This run uses the ASAP7 PDK with modified .lib files. The gates' delay, capacitance and power values were changed, so the results differ from those of the original ASAP7. The other PDK files (.lef, .gds, wire RC) are unchanged.

`config.mk`:
```
export PLATFORM = asap7
export DESIGN_NAME = ifu_fetch
export DESIGN_NICKNAME = d
export VERILOG_FILES = /design/src/rtl/ifu_fetch.sv
export SDC_FILE = /design/constraint.sdc
export NUM_CORES = 1
export LEC_CHECK = 0
export ABC_AREA = 1
export BUFFER_PORTS_ARGS = -buffer_cell BUFx2_ASAP7_75t_R
export CAP_MARGIN = 20
export CELL_PAD_IN_SITES_DETAIL_PLACEMENT = 1
export CELL_PAD_IN_SITES_GLOBAL_PLACEMENT = 1
export CORE_MARGIN = 1
export CORE_UTILIZATION = 34
export CORNER = TC
export DETAILED_ROUTE_END_ITERATION = 16
export PLACE_DENSITY = 0.84
export SYNTH_ARGS = -nofsm -noshare
export SYNTH_HDL_FRONTEND = slang
export SYNTH_SLANG_ARGS = --single-unit
export TC_NLDM_LIB_FILES = /design/modified/asap7sc7p5t_AO_RVT_TT_nldm_211120.lib /design/modified/asap7sc7p5t_INVBUF_RVT_TT_nldm_220122.lib /design/modified/asap7sc7p5t_OA_RVT_TT_nldm_211120.lib /design/modified/asap7sc7p5t_SIMPLE_RVT_TT_nldm_211120.lib /design/modified/asap7sc7p5t_SEQ_RVT_TT_nldm_220123.lib
```
`constraint.sdc`:
```
# times in ps, capacitances in fF
create_clock -name clk -period 390 [get_ports clk]
set_input_delay 0 -clock clk [delete_from_list [all_inputs] [get_ports clk]]
set_output_delay 0 -clock clk [all_outputs]
set_load 2 [all_outputs]
```
`src/rtl/ifu_fetch.sv`:
```
// Instruction-fetch front end: PC register, imem req/ack fetch, decode handoff.
// Misaligned PC or memory timeout parks the unit in a sticky error state.
module ifu_fetch #(
    parameter logic [31:0] RESET_PC = 32'h0000_3000,
    parameter int          TIMEOUT  = 16,
    parameter int          CNT_W    = 5
) (
    input  logic        clk,
    input  logic        rst_n,
    input  logic [31:0] nextPC,
    output logic [31:0] nowPC,
    output logic        imem_req,
    output logic [31:0] imem_addr,
    input  logic        imem_ack,
    input  logic [31:0] imem_rdata,
    output logic [31:0] instruction,
    output logic        instr_valid,
    input  logic        instr_ready,
    output logic        fetch_err,
    output logic [1:0]  err_code
);

    typedef enum logic [1:0] {
        S_REQ   = 2'd0,
        S_VALID = 2'd1,
        S_ERR   = 2'd2
    } state_t;

    localparam logic [CNT_W-1:0] CNT_MAX = CNT_W'(TIMEOUT - 1);

    state_t           state_q, state_d;
    logic [31:0]      pc_q, pc_d;
    logic [31:0]      instr_q, instr_d;
    logic [CNT_W-1:0] cnt_q, cnt_d;
    logic             err_q, err_d;
    logic [1:0]       code_q, code_d;

    logic advance;
    logic misaligned;
    logic timeout;

    assign advance    = (state_q == S_VALID) && instr_ready;
    assign misaligned = nextPC[1:0] != 2'b00;
    assign timeout    = (state_q == S_REQ) && !imem_ack && (cnt_q == CNT_MAX);

    always_ff @(posedge clk or negedge rst_n) begin
        if (!rst_n) begin
            state_q <= S_REQ;
        end else begin
            state_q <= state_d;
        end
    end

    always_comb begin
        state_d = state_q;
        unique case (state_q)
            S_REQ: begin
                if (imem_ack) begin
                    state_d = S_VALID;
                end else if (timeout) begin
                    state_d = S_ERR;
                end
            end
            S_VALID: begin
                if (instr_ready) begin
                    state_d = misaligned ? S_ERR : S_REQ;
                end
            end
            default: state_d = S_ERR;
        endcase
    end

    always_comb begin
        imem_req    = 1'b0;
        instr_valid = 1'b0;
        unique case (state_q)
            S_REQ:   imem_req    = 1'b1;
            S_VALID: instr_valid = 1'b1;
            default: ;
        endcase
    end

    // Datapath registers; the error flag is only ever set, reset clears it.
    always_comb begin
        pc_d    = pc_q;
        instr_d = instr_q;
        cnt_d   = cnt_q;
        err_d   = err_q;
        code_d  = code_q;
        if (state_q == S_REQ) begin
            if (imem_ack) begin
                instr_d = imem_rdata;
                cnt_d   = '0;
            end else if (timeout) begin
                err_d  = 1'b1;
                code_d = 2'b10;
            end else begin
                cnt_d = cnt_q + 1'b1;
            end
        end
        if (advance) begin
            pc_d = nextPC;
            if (misaligned) begin
                err_d  = 1'b1;
                code_d = 2'b01;
            end
        end
    end

    always_ff @(posedge clk or negedge rst_n) begin
        if (!rst_n) begin
            pc_q    <= RESET_PC;
            instr_q <= '0;
            cnt_q   <= '0;
            err_q   <= 1'b0;
            code_q  <= 2'b00;
        end else begin
            pc_q    <= pc_d;
            instr_q <= instr_d;
            cnt_q   <= cnt_d;
            err_q   <= err_d;
            code_q  <= code_d;
        end
    end

    assign nowPC       = pc_q;
    assign imem_addr   = pc_q;
    assign instruction = instr_q;
    assign fetch_err   = err_q;
    assign err_code    = code_q;

endmodule

```
`asap7_excerpts/config.mk`:
```
# Excerpt of asap7/config.mk
# A value set with ?= is a default, which the design's own settings replace.
export DONT_USE_CELLS          = *x1p*_ASAP7* *xp*_ASAP7*
export DONT_USE_CELLS          += SDF* ICG*
export MIN_ROUTING_LAYER       ?= M2
export MIN_CLK_ROUTING_LAYER   ?= M4
export MAX_ROUTING_LAYER       ?= M7
```
`asap7_excerpts/tech.lef`:
```
# Excerpt of asap7/lef/asap7_tech_1x_201209.lef
LAYER M1
  TYPE ROUTING ;
  DIRECTION VERTICAL ;
  PITCH 0.036 ;
  WIDTH 0.018 ;
END M1
LAYER M2
  TYPE ROUTING ;
  DIRECTION HORIZONTAL ;
  WIDTH 0.018 ;
  PITCH 0.045 0.036 ;
END M2
LAYER M3
  TYPE ROUTING ;
  DIRECTION VERTICAL ;
  PITCH 0.036 ;
  WIDTH 0.018 ;
END M3
LAYER M4
  TYPE ROUTING ;
  DIRECTION HORIZONTAL ;
  PITCH 0.048 ;
  WIDTH 0.024 ;
END M4
LAYER M5
  TYPE ROUTING ;
  DIRECTION VERTICAL ;
  PITCH 0.048 ;
  WIDTH 0.024 ;
END M5
LAYER M6
  TYPE ROUTING ;
  DIRECTION HORIZONTAL ;
  PITCH 0.064 ;
  WIDTH 0.032 ;
END M6
LAYER M7
  TYPE ROUTING ;
  DIRECTION VERTICAL ;
  PITCH 0.064 ;
  WIDTH 0.032 ;
  TYPE ROUTING ;
  DIRECTION VERTICAL ;
END M7
# Excerpt of asap7/lef/asap7sc7p5t_28_R_1x_220121a.lef
SITE asap7sc7p5t
  CLASS CORE ;
  SIZE 0.054 BY 0.270 ;
END asap7sc7p5t
```
`asap7_excerpts/setRC.tcl`:
```
# Excerpt of asap7/setRC.tcl
# kohm/um and fF/um, for estimates until the routed wires are extracted.
set_layer_rc -layer M2 -resistance 4.62311E-02 -capacitance 1.84542E-01
set_layer_rc -layer M3 -resistance 3.63251E-02 -capacitance 1.53955E-01
set_layer_rc -layer M4 -resistance 2.03083E-02 -capacitance 1.89434E-01
set_layer_rc -layer M5 -resistance 1.93005E-02 -capacitance 1.71593E-01
set_layer_rc -layer M6 -resistance 1.18619E-02 -capacitance 1.76146E-01
set_layer_rc -layer M7 -resistance 1.25311E-02 -capacitance 1.47030E-01
set_wire_rc -signal -resistance 3.23151E-02 -capacitance 1.73323E-01
set_wire_rc -clock -resistance 5.13971E-02 -capacitance 1.44549E-01
```
`asap7_excerpts/modified/cells.lib`:
```
/* Modified .lib (not the original ASAP7 values) */
/* An excerpt, not the whole library; the values are the modified ones that the flow read. It holds,
   for a selection of cell families, the type with the most total area after synthesis (run 1). Some
   cells of the worst setup path after layout (run 1) are included. Delay tables are given for some
   arcs of that path, cut to the rows and columns near its slews and loads. Of an arc's conditions,
   only those that set its delay on the path are kept. The other tables are samples, cut to their
   first index points. Units and nominal conditions, the same in each file, are given once. Other
   cells, attributes and tables are omitted. */
/* /design/modified/asap7sc7p5t_AO_RVT_TT_nldm_211120.lib (modified) */
library (asap7sc7p5t_AO_RVT_TT_nldm_211120) {
  delay_model : table_lookup;
  capacitive_load_unit (1,ff);
  leakage_power_unit : "1pW";
  time_unit : "1ps";
  voltage_unit : "1V";
  nom_voltage : 0.7;
  lu_table_template (delay_template_7x7_x1) {
    variable_1 : input_net_transition;
    variable_2 : total_output_net_capacitance;
  }
  power_lut_template (power_template_7x7_x1) {
    variable_1 : input_transition_time;
    variable_2 : total_output_net_capacitance;
  }
  cell (AO21x1_ASAP7_75t_R) {
    area : 0.08748;
    leakage_power () {
      value : 246.306;
    }
    pin (Y) {
      direction : output;
      function : "(A1 * A2) + (B)";
      timing () {
        related_pin : "B";
        timing_sense : positive_unate;
        timing_type : combinational;
        when : "(!A1 * A2)";
        cell_fall (delay_template_7x7_x1) {
          index_1 ("20, 40, 80");
          index_2 ("0.72, 1.44, 2.88");
          values ( \
            "39.3878, 44.2378, 52.6733", \
            "46.3067, 51.3202, 59.8928", \
            "56.2384, 61.4843, 70.3261" \
          );
        }
      }
      internal_power () {
        related_pin : "B";
        when : "(!A1 * !A2)";
        rise_power (power_template_7x7_x1) {
          index_1 ("5, 10");
          index_2 ("0.72, 1.44, 2.88");
          values ( \
            "0.082879, 0.0862033, 0.0889249", \
            "0.0794678, 0.0826043, 0.085426" \
          );
        }
      }
    }
    pin (A1) {
      direction : input;
      capacitance : 0.478181;
    }
    pin (A2) {
      direction : input;
      capacitance : 0.490217;
    }
    pin (B) {
      direction : input;
      capacitance : 0.490834;
    }
  }
}
/* /design/modified/asap7sc7p5t_INVBUF_RVT_TT_nldm_220122.lib (modified) */
library (asap7sc7p5t_INVBUF_RVT_TT_nldm_211120) {
  lu_table_template (delay_template_7x7_x1) {
    variable_1 : input_net_transition;
    variable_2 : total_output_net_capacitance;
  }
  cell (BUFx2_ASAP7_75t_R) {
    area : 0.0729;
    leakage_power () {
      value : 208.732;
    }
    pin (Y) {
      direction : output;
      function : "A";
    }
    pin (A) {
      direction : input;
      capacitance : 0.475508;
    }
  }
  cell (BUFx3_ASAP7_75t_R) {
    area : 0.08748;
    pin (Y) {
      direction : output;
      function : "A";
      timing () {
        related_pin : "A";
        timing_sense : positive_unate;
        timing_type : combinational;
        cell_fall (delay_template_7x7_x1) {
          index_1 ("20, 40, 80");
          index_2 ("1.44, 2.88");
          values ( \
            "42.063, 46.2915", \
            "53.9166, 58.365", \
            "70.2918, 75.0775" \
          );
        }
      }
    }
    pin (A) {
      direction : input;
      capacitance : 0.560335;
    }
  }
  cell (INVx1_ASAP7_75t_R) {
    area : 0.04374;
    leakage_power () {
      value : 90.5511;
    }
    pin (Y) {
      direction : output;
      function : "!A";
    }
    pin (A) {
      direction : input;
      capacitance : 0.588932;
    }
  }
  cell (INVx2_ASAP7_75t_R) {
    area : 0.05832;
    pin (Y) {
      direction : output;
      function : "!A";
      timing () {
        related_pin : "A";
        timing_sense : negative_unate;
        timing_type : combinational;
        cell_rise (delay_template_7x7_x1) {
          index_1 ("20, 40, 80");
          index_2 ("1.44, 2.88, 5.76");
          values ( \
            "15.2776, 20.4505, 28.6771", \
            "20.5191, 27.7152, 38.3795", \
            "27.6344, 37.5948, 52.5784" \
          );
        }
      }
    }
    pin (A) {
      direction : input;
      capacitance : 1.13317;
    }
  }
}
/* /design/modified/asap7sc7p5t_OA_RVT_TT_nldm_211120.lib (modified) */
library (asap7sc7p5t_OA_RVT_TT_nldm_211120) {
  lu_table_template (delay_template_7x7_x1) {
    variable_1 : input_net_transition;
    variable_2 : total_output_net_capacitance;
  }
  cell (OAI21x1_ASAP7_75t_R) {
    area : 0.11664;
    leakage_power () {
      value : 246.55;
    }
    pin (Y) {
      direction : output;
      function : "(!A1 * !A2) + (!B)";
      timing () {
        related_pin : "A1";
        timing_sense : negative_unate;
        timing_type : combinational;
        cell_rise (delay_template_7x7_x1) {
          index_1 ("5, 10, 20");
          index_2 ("0.72, 1.44, 2.88");
          values ( \
            "14.051, 17.9267, 25.6186", \
            "16.1141, 20.0287, 27.7692", \
            "20.3935, 24.5113, 32.2786" \
          );
        }
      }
    }
    pin (A1) {
      direction : input;
      capacitance : 1.36825;
    }
    pin (A2) {
      direction : input;
      capacitance : 1.17157;
    }
    pin (B) {
      direction : input;
      capacitance : 1.53835;
    }
  }
}
/* /design/modified/asap7sc7p5t_SIMPLE_RVT_TT_nldm_211120.lib (modified) */
library (asap7sc7p5t_SIMPLE_RVT_TT_nldm_211120) {
  lu_table_template (delay_template_7x7_x1) {
    variable_1 : input_net_transition;
    variable_2 : total_output_net_capacitance;
  }
  power_lut_template (power_template_7x7_x1) {
    variable_1 : input_transition_time;
    variable_2 : total_output_net_capacitance;
  }
  cell (AND3x1_ASAP7_75t_R) {
    area : 0.08748;
    leakage_power () {
      value : 154.163;
    }
    pin (Y) {
      direction : output;
      function : "(A * B * C)";
      internal_power () {
        related_pin : "C";
        rise_power (power_template_7x7_x1) {
          index_1 ("5, 10, 20");
          index_2 ("0.72, 1.44, 2.88");
          values ( \
            "0.131725, 0.137471, 0.143647", \
            "0.127394, 0.132876, 0.139089", \
            "0.121008, 0.125982, 0.129068" \
          );
        }
      }
    }
    pin (A) {
      direction : input;
      capacitance : 0.613345;
    }
    pin (B) {
      direction : input;
      capacitance : 0.575136;
    }
    pin (C) {
      direction : input;
      capacitance : 0.574382;
    }
  }
  cell (AND3x4_ASAP7_75t_R) {
    area : 0.20412;
    pin (Y) {
      direction : output;
      function : "(A * B * C)";
      timing () {
        related_pin : "B";
        timing_sense : positive_unate;
        timing_type : combinational;
        cell_rise (delay_template_7x7_x1) {
          index_1 ("10, 20");
          index_2 ("5.76, 11.52, 23.04");
          values ( \
            "38.0298, 46.1689, 60.5116", \
            "40.9336, 49.0744, 63.4072" \
          );
        }
      }
    }
    pin (A) {
      direction : input;
      capacitance : 1.03471;
    }
    pin (B) {
      direction : input;
      capacitance : 0.990957;
    }
    pin (C) {
      direction : input;
      capacitance : 1.02418;
    }
  }
  cell (NAND2x1_ASAP7_75t_R) {
    area : 0.08748;
    leakage_power () {
      value : 124.993;
    }
    pin (Y) {
      direction : output;
      function : "(!A) + (!B)";
      timing () {
        related_pin : "A";
        timing_sense : negative_unate;
        timing_type : combinational;
        cell_rise (delay_template_7x7_x1) {
          index_1 ("5, 10, 20");
          index_2 ("0.72, 1.44");
          values ( \
            "12.4525, 16.0096", \
            "14.511, 18.1848", \
            "18.9008, 22.5054" \
          );
        }
      }
    }
    pin (A) {
      direction : input;
      capacitance : 1.0991;
    }
    pin (B) {
      direction : input;
      capacitance : 1.09927;
    }
  }
  cell (NOR2x1_ASAP7_75t_R) {
    area : 0.08748;
    leakage_power () {
      value : 83.7041;
    }
    pin (Y) {
      direction : output;
      function : "(!A * !B)";
      timing () {
        related_pin : "B";
        timing_sense : negative_unate;
        timing_type : combinational;
        cell_fall (delay_template_7x7_x1) {
          index_1 ("10, 20, 40, 80");
          index_2 ("0.72, 1.44");
          values ( \
            "16.672, 21.2367", \
            "21.4951, 27.2947", \
            "28.1121, 36.0169", \
            "37.1467, 47.7673" \
          );
        }
      }
    }
    pin (A) {
      direction : input;
      capacitance : 1.14155;
    }
    pin (B) {
      direction : input;
      capacitance : 1.15959;
    }
  }
  cell (OR3x1_ASAP7_75t_R) {
    area : 0.08748;
    leakage_power () {
      value : 140.277;
    }
    pin (Y) {
      direction : output;
      function : "(A) + (B) + (C)";
      timing () {
        related_pin : "A";
        timing_sense : positive_unate;
        timing_type : combinational;
        cell_rise (delay_template_7x7_x1) {
          index_1 ("5, 10, 20");
          index_2 ("0.72, 1.44, 2.88");
          values ( \
            "15.3004, 18.8197, 25.5078", \
            "17.2275, 20.7401, 27.4388", \
            "20.5337, 24.0549, 30.7609" \
          );
        }
      }
    }
    pin (A) {
      direction : input;
      capacitance : 0.727556;
    }
    pin (B) {
      direction : input;
      capacitance : 0.680266;
    }
    pin (C) {
      direction : input;
      capacitance : 0.680618;
    }
  }
  cell (TIEHIx1_ASAP7_75t_R) {
    area : 0.04374;
    leakage_power () {
      value : 0.84176;
    }
    pin (H) {
      direction : output;
      function : "1";
    }
  }
  cell (XOR2x2_ASAP7_75t_R) {
    area : 0.16038;
    leakage_power () {
      value : 344.585;
    }
    pin (Y) {
      direction : output;
      function : "(A * !B) + (!A * B)";
      timing () {
        related_pin : "A";
        timing_sense : positive_unate;
        timing_type : combinational;
        when : "!B";
        cell_rise (delay_template_7x7_x1) {
          index_1 ("5, 10");
          index_2 ("1.44, 2.88, 5.76");
          values ( \
            "23.0693, 26.9818, 33.6871", \
            "24.2774, 28.1872, 34.8924" \
          );
        }
      }
    }
    pin (A) {
      direction : input;
      capacitance : 0.764295;
    }
    pin (B) {
      direction : input;
      capacitance : 0.806786;
    }
  }
}
/* /design/modified/asap7sc7p5t_SEQ_RVT_TT_nldm_220123.lib (modified) */
library (asap7sc7p5t_SEQ_RVT_TT_nldm_220123) {
  lu_table_template (delay_template_7x7) {
    variable_1 : input_net_transition;
    variable_2 : total_output_net_capacitance;
  }
  power_lut_template (passive_power_template_7x1) {
    variable_1 : input_transition_time;
  }
  cell (DFFASRHQNx1_ASAP7_75t_R) {
    area : 0.37908;
    leakage_power () {
      value : 291.441;
    }
    pin (QN) {
      direction : output;
      function : "IQN";
      timing () {
        related_pin : "CLK";
        timing_sense : non_unate;
        timing_type : rising_edge;
        cell_fall (delay_template_7x7) {
          index_1 ("40, 80, 160");
          index_2 ("0.72, 1.44, 2.88");
          values ( \
            "112.217, 122.61, 138.794", \
            "126.811, 137.238, 153.427", \
            "146.866, 157.214, 173.38" \
          );
        }
      }
    }
    pin (CLK) {
      direction : input;
      capacitance : 0.55085;
      internal_power () {
        when : "(!D * !RESETN * !SETN * !QN)";
        rise_power (passive_power_template_7x1) {
          index_1 ("5, 10");
          values ( \
            "0.283035, 0.279954" \
          );
        }
      }
    }
    pin (D) {
      direction : input;
      capacitance : 0.668398;
    }
    pin (RESETN) {
      direction : input;
      capacitance : 0.88035;
    }
    pin (SETN) {
      direction : input;
      capacitance : 1.28455;
    }
    ff (IQN,IQNN) {
      clear : "!SETN";
      clocked_on : "CLK";
      next_state : "!D";
      preset : "!RESETN";
    }
  }
}
```
Results with the modified .lib:
== Word-level counts from Yosys, hierarchy flattened ==
Index checks and enable logic that the tools add are counted.

* Reduce and logical (&&, ||, !) cells: 9
* Add/subtract/negate cells: 1
* Mux-type cells: 19
* Eq/ne operators: 5

{| class="wikitable"
|+ Operators by type and width
! operator !! count
|-
| $mux 2 || 9
|-
| $mux 5 || 2
|-
| $mux 1 || 7
|-
| $reduce_and 2->1 || 3
|-
| $add 5x1->5 const B || 1
|-
| $eq 5x4->1 const B || 1
|-
| $ne 2x2->1 const B || 2
|-
| $pmux 2 s2 || 1
|-
| $logic_and 1x1->1 || 3
|-
| $ne 3x3->1 const B || 1
|-
| $eq 2x1->1 const B || 1
|-
| $logic_not 2->1 || 1
|-
| $reduce_bool 2->1 || 1
|-
| $logic_not 1->1 || 1
|}

* Output and inout port bits: 101
* Bits in registers: 74
* Input port bits: 68
* Word-level logic and storage cells: 40

== Logic depth before layout (Yosys ltp) ==
Gate-level depths: netlist (run 1).

* Depth after elaboration: 8
* Mapped depth: 7

== Least setup slack after synthesis (run 1) ==
Ideal clock, no wire load.

* Path kind: reg2reg
* Start: reg state_q[0]
* End: reg pc_q[22], in the netlist imem_addr[22]
* Setup time: 48.5 ps
* Setup slack: 9.3 ps
* Cell stages (with the launch flop): 6
* Period minus slack after synthesis: 380.7 ps
* Data arrival time: 332.2 ps
* Path buffers: 2
* Path through: DFFASRHQNx1 INVx2 AND3x4 BUFx12f BUFx2 AO21x1

* Word-level cells in the longest chain between the ends: 2

{| class="wikitable"
|+ RTL lines
! element !! line !! source
|-
| start, declared || 31 || <nowiki>state_t state_q, state_d;</nowiki>
|-
| start signal, assigned || 50 || <nowiki>state_q <= state_d;</nowiki>
|-
| $eq 2x1->1 || 42 || <nowiki>assign advance = (state_q == S_VALID) && instr_ready;</nowiki>
|-
| $logic_and 1x1->1 || 42 ||
|-
| end signal, assigned || 118 || <nowiki>pc_q <= pc_d;</nowiki>
|-
| end, declared || 32 || <nowiki>logic [31:0] pc_q, pc_d;</nowiki>
|}

Every way passes these cells.
A chain may end at the register's enable or synchronous reset.

== Worst setup path in the final report (run 1) ==
* Start: reg state_q[0]
* End: reg pc_q[17], in the netlist imem_addr[17]

The elaborated chain is that of the path after synthesis.

== The excerpt's cells in the synthesized netlist (run 1) ==
{| class="wikitable"
|+ Cells by type
! cell !! count !! total area (sq um)
|-
| DFFASRHQNx1 || 74 || 28.052
|-
| AO21x1 || 65 || 5.686
|-
| AND3x1 || 38 || 3.324
|-
| INVx1 || 76 || 3.324
|-
| BUFx2 || 41 || 2.989
|-
| NOR2x1 || 33 || 2.887
|-
| NAND2x1 || 9 || 0.787
|-
| BUFx3 || 5 || 0.437
|-
| OR3x1 || 3 || 0.262
|-
| OAI21x1 || 2 || 0.233
|-
| AND3x4 || 1 || 0.204
|-
| XOR2x2 || 1 || 0.160
|-
| INVx2 || 1 || 0.058
|-
| TIEHIx1 || 1 || 0.044
|-
| other types (8) || 21 || 2.741
|-
| total || 371 || 51.190
|}

== Worst setup path after layout (run 1), arc by arc ==
With extracted wires. A load is pins plus wire; the timer also models wire resistance, so a delay can differ from the table's value at that load.

* Path kind: reg2reg
* Launch clock arrival: 131.6 ps

{| class="wikitable"
|+ Arc by arc
! cell !! arc !! transitions !! wire delay to the input (ps) !! slew at the input (ps) !! load capacitance (fF) !! arc delay (ps)
|-
| DFFASRHQNx1 || CLK->QN || rise->fall || 0.0 || 48.3 || 1.91 || 130.9
|-
| BUFx3 || A->Y || fall->fall || 0.1 || 56.6 || 1.99 || 62.4
|-
| INVx2 || A->Y || fall->rise || 0.2 || 21.1 || 1.63 || 16.3
|-
| AND3x4 || B->Y || rise->rise || 0.1 || 17.8 || 18.41 || 55.8
|-
| BUFx12f || A->Y || rise->rise || 3.0 || 59.9 || 12.86 || 59.8
|-
| NOR2x1 || B->Y || rise->fall || 2.2 || 32.7 || 0.61 || 24.6
|-
| AO21x1 || B->Y || fall->fall || 0.1 || 39.9 || 1.78 || 53.1
|}

* Data arrival time: 540.5 ps
* Required time: 519.1 ps
* Setup slack: -21.4 ps

Results with the modified .lib:
==> results of run 1 <==
worst max path at each step:
stage	end	depth (start not counted)
after CTS	instr_valid	4
after global placement	instruction[8]	4
after floorplan	imem_addr[22]	5
after global routing	instr_valid	4
final	imem_addr[17]	6
after detailed placement	instruction[20]	4
cell families (layout without fill, tap and decap cells):
family,after synthesis,in the layout,share of synthesized area [%]
flip-flops,74,74,54.80
other,1,74,0.08545
AND/OR/NAND/NOR,94,94,16.60
buffers and inverters,127,508,15.07
XOR/XNOR,1,1,0.3133
AO/OA/AOI/OAI,74,74,13.13
layer usage:
layer  track usage [%]  vias to the layer above
M1                   -                     1933
M2               20.48                     2871
M3               21.35                      428
M4               4.359                       74
M5               3.109                        0
M6                   0                        0
M7                   0                        -
timing repair:
action                                  CTS  global route
cloned                                    1             4
hold buffers                            139            84
endpoints found under the setup margin   33            51
pin swaps                                 2             1
setup buffers                             6             2
hold endpoints to repair                148            72
registers in the layout, indices dropped and copies added, names as in the netlist:
signal,count
cnt_q,5
state_q,2
fetch_err,1
err_code,2
imem_addr,32
instruction,32
layout by cell type (no fill, tap or decap), drive strengths merged, types with 3 or more instances in the layout:
master	Yosys	routed
BUF	50	428
AOI21	5	5
NAND2	9	9
AND3	39	39
DFFASRHQN	74	74
AO21	65	65
TIEHI	1	74
INV	77	80
OR3	3	3
NOR2	33	33
AND2	7	7
worst register-to-register path, stage delays in order (launching register included):
cell and delay, ps:
DFFASRHQNx1 131, BUFx3 63, INVx2 16, AND3x4 56
BUFx12f 63, NOR2x1 27, AO21x1 53
per-stage QoR:
stage	power (mW)	util, %
detailed placement	1.043	44.76
global placement	1.029	44.76
global route	1.357	58.69
floorplan	0.8552	-
CTS	1.259	53.79
finish	1.317	58.69
power by group:
part	switching, mW	internal [mW]	leakage [nW]
logic	0.341	0.356	84.6
clock network	0.0873	0.0828	3.15
registers	0.0618	0.388	13.3
final cells by class:
type                    instances  area (um^2)
well taps                      90        2.624
clock buffers                  12        1.414
tie cells                      74        3.237
inverters                      77        3.397
flip-flops and latches         74        28.05
repair buffers                416        32.38
fillers                      1204        61.25
multi-input cells             169        15.70
clock inverters                 3       0.2187
==> summary.txt, run 1 <==
Run status
  • Status: finished, violations left
  • Failing checks: negative setup slack

Route
  • Antenna viol nets, final: 0
  • Vias: 5306
  • DR WL M4: 194 um
  • M3 WL: 1027 um
  • Top layer in use: M5
  • Routed WL: 1990 um
  • Initial DRC count: 83
  • Routed vias/inst: 5.799
  • DRT M2 WL: 691 um
  • Routed len/inst: 2.175 um
  • Drt pass-1 iters: 4
  • DRC: 0

CTS
  • Number of clock sinks: 74
  • Root buf cell: BUFx4
  • Worst-Skew Late Latency: 132 ps
  • H-tree levels: 3
  • Clock Pin Slew Worst Setup and Hold Paths: 49 ps
  • CTS buffer count: 9
  • Clock Tree Buf Depth: 2
  • CTS tree: built

Place
  • Area after DPL: 66.37 um^2
  • DP Cell Count: 664
  • Routability cong.: 0.5588
  • Setup Slack @ Placement: -17.13 ps
  • Hpwl dp: 1017 um
  • Port Buf Inserts: 168

Yosys
  • Most common cell in the netlist: INVx1
  • Ranking of synthesized cells by area: DFFASRHQNx1, AO21x1, AND3x1, INVx1, BUFx2
  • Post-synthesis sequential area ratio: 54.80%
  • Most used DFF post-synth: DFFASRHQNx1
  • Synth unique cells: 22
  • Post-Synthesis Cells: 371
  • Yosys warnings: 1
  • Synth top cells by count: INVx1, DFFASRHQNx1, AO21x1, BUFx2, AND3x1
  • FFs w/ async S/R, synth: 100.0%
  • Synth area leader: DFFASRHQNx1
  • Flops & latches, synth: 74
  • Syn avg cell area: 0.1380 um^2
  • Post-synth top area share: 54.80%
  • Synth Cell Area: 51.19 um^2

Critical path
  • Reg2reg start: state_q[0]
  • WP data arrival: 540 ps
  • Critical path type: reg2reg
  • CP Buf/Inv Count: 3
  • CP Launch Type: flop
  • Critical path endpoint category: flop
  • Worst reg2reg endpoint: imem_addr[17]
  • CP max FO: 13
  • Top delay family on crit path: buffers and inverters
  • R2R Setup Slk: -21 ps
  • Worst path required time: 519 ps
  • R2R depth: 6
  • Worst-path cell chain: BUFx3 > INVx2 > AND3x4 > BUFx12f > NOR2x1 > AO21x1
  • Max incr delay on CP: 131 ps
  • Slowest cell on crit path: DFFASRHQNx1
  • Start point of the critical path: state_q[0]

Finish
  • Design area: 87.03 um^2
  • Area added between synthesis and finish: 70.01%
  • Finished Layout Cells: 915
  • Final #Nets: 889
  • Antenna diode count: 0
  • Ratio of cells with drive above 1 in the final layout: 54.18%

STA
  • Max-slew violations: 0
  • Post-route minimum period: 411.4 ps
  • Final setup viols: 32
  • Final Worst Setup Slack: -21.36 ps
  • Worst Hold Slack: 4.505 ps
  • Fmax: 2.431 GHz
  • Worst-Margin Slew: 161.0 ps
  • Worst Skew: 7.299 ps
  • RSZ-0062 raised after global routing: true
  • Final setup TNS: -404.8 ps
  • Final hold violations: 0
  • Slew HR: 49.68%
  • Fin crit share: 105.5%

Floorplan
  • Die Area: 203.6 um^2
  • Core ar.: 148.3 um^2
  • FP Rows: 45
  • Initial Util: 34.52%
  • Die W: 14.27 um
  • I/O pin cnt: 169
  • Die H: 14.27 um

GRT
  • Total track usage: 10.12%
  • Total congestion overflow: 0
  • Vias in the first global route: 4834
  • Largest net degree at the start of global routing: 35
  • Global-route wire length before repair: 2595 um

Hold path
  • Worst Hold Launch: nextPC[13]
  • Hold endpoint: imem_addr[13]
  • Hold path cells: 5
  • Worst Hold Class: in2reg

Flow run
  • Max cap viols: 0

Pwr
  • Leakage: 101.0 nW
  • Power Density: 15130 nW/um^2
  • Max IR drop VDD: 2.984 mV
No activity file was read; power rests on OpenSTA's default activity.
==> inputs of run 2 (changes only) <==
ABC_AREA = not set   (was 1)
CAP_MARGIN = 30   (was 20)
CORE_UTILIZATION = 38   (was 34)
PLACE_DENSITY = 0.88   (was 0.84)
clock period = 380 ps   (was 390 ps; I/O delays follow)
Results with the modified .lib:
==> summary.txt, run 2 <==
Run status
  • Status: finished, violations left
  • Failing checks: negative setup slack

STA
  • Worst Hold Slack: 18.66 ps (+14.16 ps)
  • Max-slew violations: 0 (unchanged)
  • Final setup viols: 74 (+130%)
  • Final hold violations: 0 (unchanged)
  • Fin crit share: 114.6% (+9.1 points)
  • Final setup TNS: -2740 ps (-2335 ps)
  • Worst Skew: 8.672 ps (+1.373 ps)
  • Slew HR: 51.46% (+1.8 points)
  • Fmax: 2.297 GHz (-5.5%)
  • Worst-Margin Slew: 155.3 ps (-5.693 ps)
  • RSZ-0062 raised after global routing: true
  • Final Worst Setup Slack: -55.35 ps (-33.99 ps)
  • Post-route minimum period: 435.4 ps (+23.99 ps)

Finish
  • Area added between synthesis and finish: 63.29%
  • # fillers: 1132 (-6.0%)
  • Reg area: 28.05 um^2 (unchanged)
  • Multi-input gate area: 16.81 um^2 (+7.1%)
  • Commonest non-fill, non-tap cell in the layout: BUFx2
  • Ratio of cells with drive above 1 in the final layout: 61.64% (+7.5 points)
  • Antenna diode count: 0 (unchanged)
  • Commonest non-fill, non-tap cells in the layout: BUFx2, DFFASRHQNx1, TIEHIx1
  • Final #Nets: 858 (-3.5%)

Yosys
  • Most used DFF post-synth: DFFASRHQNx1
  • Syn avg cell area: 0.1426 um^2 (+3.4%)
  • Flops & latches, synth: 74 (unchanged)
  • Post-synthesis simple-gate area fraction: 16.30% (-0.31 points)
  • Synth unique cells: 30 (+36%)
  • Largest family of logic cells by synthesized area: simple AND/OR/NAND/NOR gates
  • Post-synth top area share: 53.59% (-1.2 points)
  • Synth area leader: DFFASRHQNx1
  • Synth Cell Area: 52.34 um^2 (+2.3%)
  • Adder-cell share of the synthesized area: 0% (unchanged)
  • Yosys warnings: 1 (unchanged)
  • FFs w/ async S/R, synth: 100.0% (unchanged)
  • Synth top cells by count: DFFASRHQNx1, INVx1, BUFx2, AO21x1, AND2x2
  • Post-synthesis xor/xnor area fraction: 0% (-0.31 points)
  • Post-synthesis sequential area ratio: 53.59% (-1.2 points)
  • Ranking of synthesized cells by area: DFFASRHQNx1, AND4x1, AO21x1, INVx1, AND2x2
  • Complex-gate fraction of the synthesized area: 14.15% (+1.0 points)
  • Most common cell in the netlist: DFFASRHQNx1
  • Post-Synthesis Cells: 367 (-1.1%)

CTS
  • Number of clock sinks: 74 (unchanged)
  • H-tree levels: 3 (unchanged)
  • Root buf cell: BUFx4
  • CTS tree: built
  • Clock Pin Slew Worst Setup and Hold Paths: 50 ps (about the same)
  • Clock Tree Buf Depth: 2 (unchanged)
  • Worst-Skew Late Latency: 131 ps (about the same)
  • CTS buffer count: 9 (unchanged)

Route
  • Drt pass-1 iters: 4 (unchanged)
  • Routed WL: 2079 um (+4.5%)
  • DRC: 0 (unchanged)
  • Routed len/inst: 2.360 um (+8.5%)
  • Routed vias/inst: 6.065 (+4.6%)
  • Vias: 5343 (+0.70%)
  • Initial DRC count: 91 (+9.6%)
  • Antenna viol nets, final: 0 (unchanged)

Floorplan
  • I/O pin cnt: 169 (unchanged)
  • Core ar.: 135.4 um^2 (-8.7%)
  • Die Area: 188.7 um^2 (-7.3%)
  • Die W: 13.74 um (-3.7%)
  • Initial Util: 38.65% (+4.1 points)
  • Die H: 13.74 um (-3.7%)
  • FP Rows: 43 (-4.4%)

Flow run
  • Max cap viols: 0 (unchanged)

Critical path
  • Worst path required time: 478 ps (-41 ps)
  • CP max FO: 32 (+19)
  • Critical path type: reg2reg
  • WP data arrival: 533 ps (-7 ps)
  • Critical path endpoint category: flop
  • Slowest cell on crit path: DFFASRHQNx1
  • CP Launch Type: flop
  • R2R Setup Slk: -55 ps (-34 ps)
  • Worst-path cell chain: BUFx6f > BUFx3 > INVx4 > OR3x4 > AOI21x1
  • Max incr delay on CP: 129 ps (about the same)

Hold path
  • Worst Hold Class: in2reg

Pwr
  • Max IR drop VDD: 4.505 mV (+51%)
  • Power Density: 15220 nW/um^2 (+0.61%)
  • Leakage: 97.83 nW (-3.1%)

GRT
  • Vias in the first global route: 4929 (+2.0%)
  • Largest net degree at the start of global routing: 36 (+2.9%)
  • Total track usage: 11.48% (+1.4 points)
  • Global-route wire length before repair: 2714 um (+4.6%)
  • Total congestion overflow: 0 (unchanged)

Place
  • Hpwl dp: 1005 um (-1.1%)
  • Port Buf Inserts: 168 (unchanged)
  • Routability cong.: 0.5737 (+2.7%)
[run 2: final timing paths]
| path | startpoint | end | depth (start not counted) |
|---|---|---|---|
| max in group asynchronous | rst_n | imem_addr[31] | 7 |
| min in group asynchronous | rst_n | imem_addr[14] | 6 |
| hold / removal | nextPC[22] | imem_addr[22] | 6 |
| setup reg to reg | state_q[1] | imem_addr[17] | 5 |
| setup / recovery | state_q[1] | imem_addr[17] | 5 |
| hold reg to reg | fetch_err | fetch_err | 1 |
[run 2: per-layer routing]
layer	wire length, um	global-route usage [%]	vias up
M7	0	0	-
M6	0	0	0
M5	63	4.106	0
M4	257	5.453	67
M3	1081	23.64	477
M2	676	23.12	2889
M1	-	-	1910
[run 2: cell families (layout without fill, tap and decap cells)]
logic type,after synthesis,in the layout
AND/OR/NAND/NOR,85,88
other,1,74
buffers and inverters,131,483
AO/OA/AOI/OAI,76,76
flip-flops,74,74
[run 2: through the flow]
stage               instance area (um^2)  total power, mW  setup slack, ps  std cells  util [%]
detailed placement                 66.48            1.025            3.632        648     49.10
finish                             85.47            1.301           -55.35        881     63.11
floorplan                          55.54           0.8480            18.64        440         -
CTS                                79.62            1.244           -44.64        807     58.80
global route                       85.47            1.340           -66.46        881     63.11
global placement                   66.48            1.014            14.06        648     49.10
[run 2: worst max-delay path: cells and delay by family (launching register included)]
family,cells,cell delay [ps]
buffers and inverters,3,150
DFF,1,129
and+or+nand+nor,1,85
AOI/OAI and AO/OA,1,34
[run 2: timing repair]
item,4_1_cts,5_1_grt
endpoints found under the hold margin,134,71
hold buffers,136,69
setup endpoints to repair,6,74
setup buffers,6,2
cloned,1,3
pin swaps,2,4
[run 2: area by class of cell]
| type | instances | share of cell area [%] |
|---|---|---|
| Timing Repair inverter | 1 | 0.1024 |
| Clock buffer | 14 | 1.859 |
| Tap cell | 86 | 2.934 |
| Sequential cell | 74 | 32.82 |
| Clock inverter | 2 | 0.1876 |
| Inverter | 76 | 4.162 |
| Timing Repair Buffer | 390 | 34.48 |
| Multi-Input combinational cell | 164 | 19.67 |
| Tie cell | 74 | 3.787 |
[run 2: power by group]
group / internal [mW] / switching [mW] / leakage (nW) / total [mW]
Combinational: 0.330 / 0.351 / 81.9 / 0.681
Clock: 0.0926 / 0.0887 / 3.37 / 0.181
Sequential: 0.392 / 0.0466 / 12.6 / 0.439
Total: 0.814 / 0.487 / 97.8 / 1.30
==> inputs of run 3 (changes only) <==
clock period = 435 ps   (was 380 ps; I/O delays follow)
Results with the modified .lib:
==> summary.txt, run 3 (synthesis gave the netlist of run 2 again) <==
Run status
  • Status: complete, no violations

Floorplan
  • I/O pin cnt: 169 (unchanged)
  • Die Area: 188.7 um^2 (unchanged)
  • Die H: 13.74 um (unchanged)
  • FP Rows: 43 (unchanged)
  • Initial Util: 38.65% (unchanged)
  • Die W: 13.74 um (unchanged)
  • Core ar.: 135.4 um^2 (unchanged)

GRT
  • Largest net degree at the start of global routing: 36 (unchanged)
  • Total congestion overflow: 0 (unchanged)
  • Vias in the first global route: 4790 (-2.8%)
  • Global-route wire length before repair: 2576 um (-5.1%)
  • Total track usage: 10.67% (-0.81 points)

Place
  • DP Cell Count: 644 (-0.62%)
  • Port Buf Inserts: 168 (unchanged)
  • Routability cong.: 0.5548 (-3.3%)
  • Setup Slack @ Placement: -5.823 ps (-9.455 ps)
  • Hpwl dp: 979.1 um (-2.6%)

Finish
  • Commonest non-fill, non-tap cells in the layout: BUFx2, DFFASRHQNx1, TIEHIx1
  • Commonest non-fill, non-tap cell in the layout: BUFx2
  • Area added between synthesis and finish: 61.31%
  • Finished Layout Cells: 877 (-0.45%)
  • Ratio of cells with drive above 1 in the final layout: 61.44% (-0.19 points)
  • Antenna diode count: 0 (unchanged)
  • Final #Nets: 854 (-0.47%)

Flow run
  • Max cap viols: 0 (unchanged)

STA
  • Final hold violations: 0 (unchanged)
  • Final Worst Setup Slack: 7.215 ps (+62.57 ps)
  • Post-route minimum period: 427.8 ps (-7.568 ps)
  • Fin crit share: 98.34% (-16 points)
  • Slew HR: 50.61% (-0.85 points)
  • Worst-Margin Slew: 158.0 ps (+2.721 ps)
  • Worst Skew: 7.702 ps (-0.9699 ps)
  • Max-slew violations: 0 (unchanged)
  • Final setup viols: 0 (-100%)
  • Worst Hold Slack: 18.55 ps (-0.1078 ps)
  • Fmax: 2.338 GHz (+1.8%)

CTS
  • CTS tree: built
  • Number of clock sinks: 74 (unchanged)
  • H-tree levels: 3 (unchanged)
  • Worst-Skew Late Latency: 130 ps (about the same)
  • CTS buffer count: 9 (unchanged)
  • Clock Tree Buf Depth: 2 (unchanged)
  • Clock Pin Slew Worst Setup and Hold Paths: 48 ps (about the same)
  • Root buf cell: BUFx4

Pwr
  • Power Total: 1.122 mW (-14%)
  • Leakage: 97.21 nW (-0.64%)
  • Switch Pwr: 0.4134 mW (-15%)
  • Clock Power Share: 14.7% (+0.8 points)
  • Max IR drop VDD: 3.890 mV (-14%)
  • Power Density: 13290 nW/um^2 (-13%)
  • Flop pwr share: 34.2% (+0.5 points)
  • Switching share of power: 36.85% (-0.56 points)
  • Combinational share of power: 51.1% (-1.2 points)
  • Internal power: 0.7084 mW (-13%)

Route
  • Drt pass-1 iters: 4 (unchanged)
  • Routed WL: 1997 um (-3.9%)
  • Vias: 5275 (-1.3%)
  • Initial DRC count: 110 (+21%)
  • Routed vias/inst: 6.015 (-0.82%)
  • Routed len/inst: 2.277 um (-3.5%)
  • Antenna viol nets, final: 0 (unchanged)
  • DRC: 0 (unchanged)

Critical path
  • Worst path required time: 533 ps (+56 ps)
  • Critical path endpoint category: flop
  • R2R depth: 6 (+1)
  • Critical path type: reg2reg
  • WP data arrival: 526 ps (-7 ps)
  • CP max FO: 6 (-81%)
  • CP Launch Type: flop

Hold path
  • Worst Hold Class: in2async
run 3: worst paths after layout:
| check | slack (ps) | start | to |
|---|---|---|---|
| worst max-delay path | 7 | state_q[0] | imem_addr[7] |
| worst min register to register | 96 | fetch_err | fetch_err |
| min in group clk | 20 | imem_rdata[21] | instruction[21] |
| worst min-delay path | 19 | rst_n | imem_addr[12] |
| max in group asynchronous | 297 | rst_n | imem_addr[4] |
| worst max register to register | 7 | state_q[0] | imem_addr[7] |
run 3: final cells by class:
type | count | area (um^2)
Fill cell | 1105 | 50.99
Timing Repair Buffer | 389 | 29.28
Sequential cell | 74 | 28.05
Multi-Input combinational cell | 161 | 15.99
Inverter | 76 | 3.455
Tie cell | 74 | 3.237
Tap cell | 86 | 2.508
Clock buffer | 14 | 1.706
Clock inverter | 2 | 0.1458
Timing Repair inverter | 1 | 0.05832
run 3: layer usage:
layer	GRT usage [%]	up-vias	wire length, um	share of wire [%]
M7	0	-	0	0
M6	0	0	0	0
M5	3.454	0	56	2.8
M4	3.975	67	233	12
M3	21.51	459	1032	52
M2	23.36	2852	674	34
M1	-	1897	-	-
run 3: worst max-delay path: stages, from the launching register on:
cell	delay, ps
DFFASRHQNx1	150
BUFx6f	67
INVx4	16
BUFx3	47
AND4x1	43
BUFx2	41
AO21x2	30
run 3: power groups by stage:
stage	logic [mW]	registers (mW)	clock network [mW]
3_3_place_gp	0.491	0.387	0
4_1_cts	0.532	0.380	0.165
6_report	0.573	0.384	0.165
2_1_floorplan	0.361	0.380	0
5_1_grt	0.596	0.388	0.172
3_5_place_dp	0.497	0.389	0
run 3: timing repair:
| item | CTS | global route |
|---|---|---|
| pin swaps | 0 | 1 |
| cloned | 1 | 0 |
| setup buffers | 6 | 5 |
| endpoints found under the hold margin | 148 | 62 |
| hold buffers | 135 | 70 |
| setup endpoints to repair | 34 | 34 |
run 3: metrics by stage:
stage / utilization [%] / area [um^2] / setup TNS [ps]
after floorplan: - / 55.54 / 0
after global placement: 48.75 / 66.02 / 0
after detailed placement: 48.75 / 66.02 / -5.823
after CTS: 58.07 / 78.64 / 0
after global routing: 62.35 / 84.43 / -7.617
final: 62.35 / 84.43 / 0
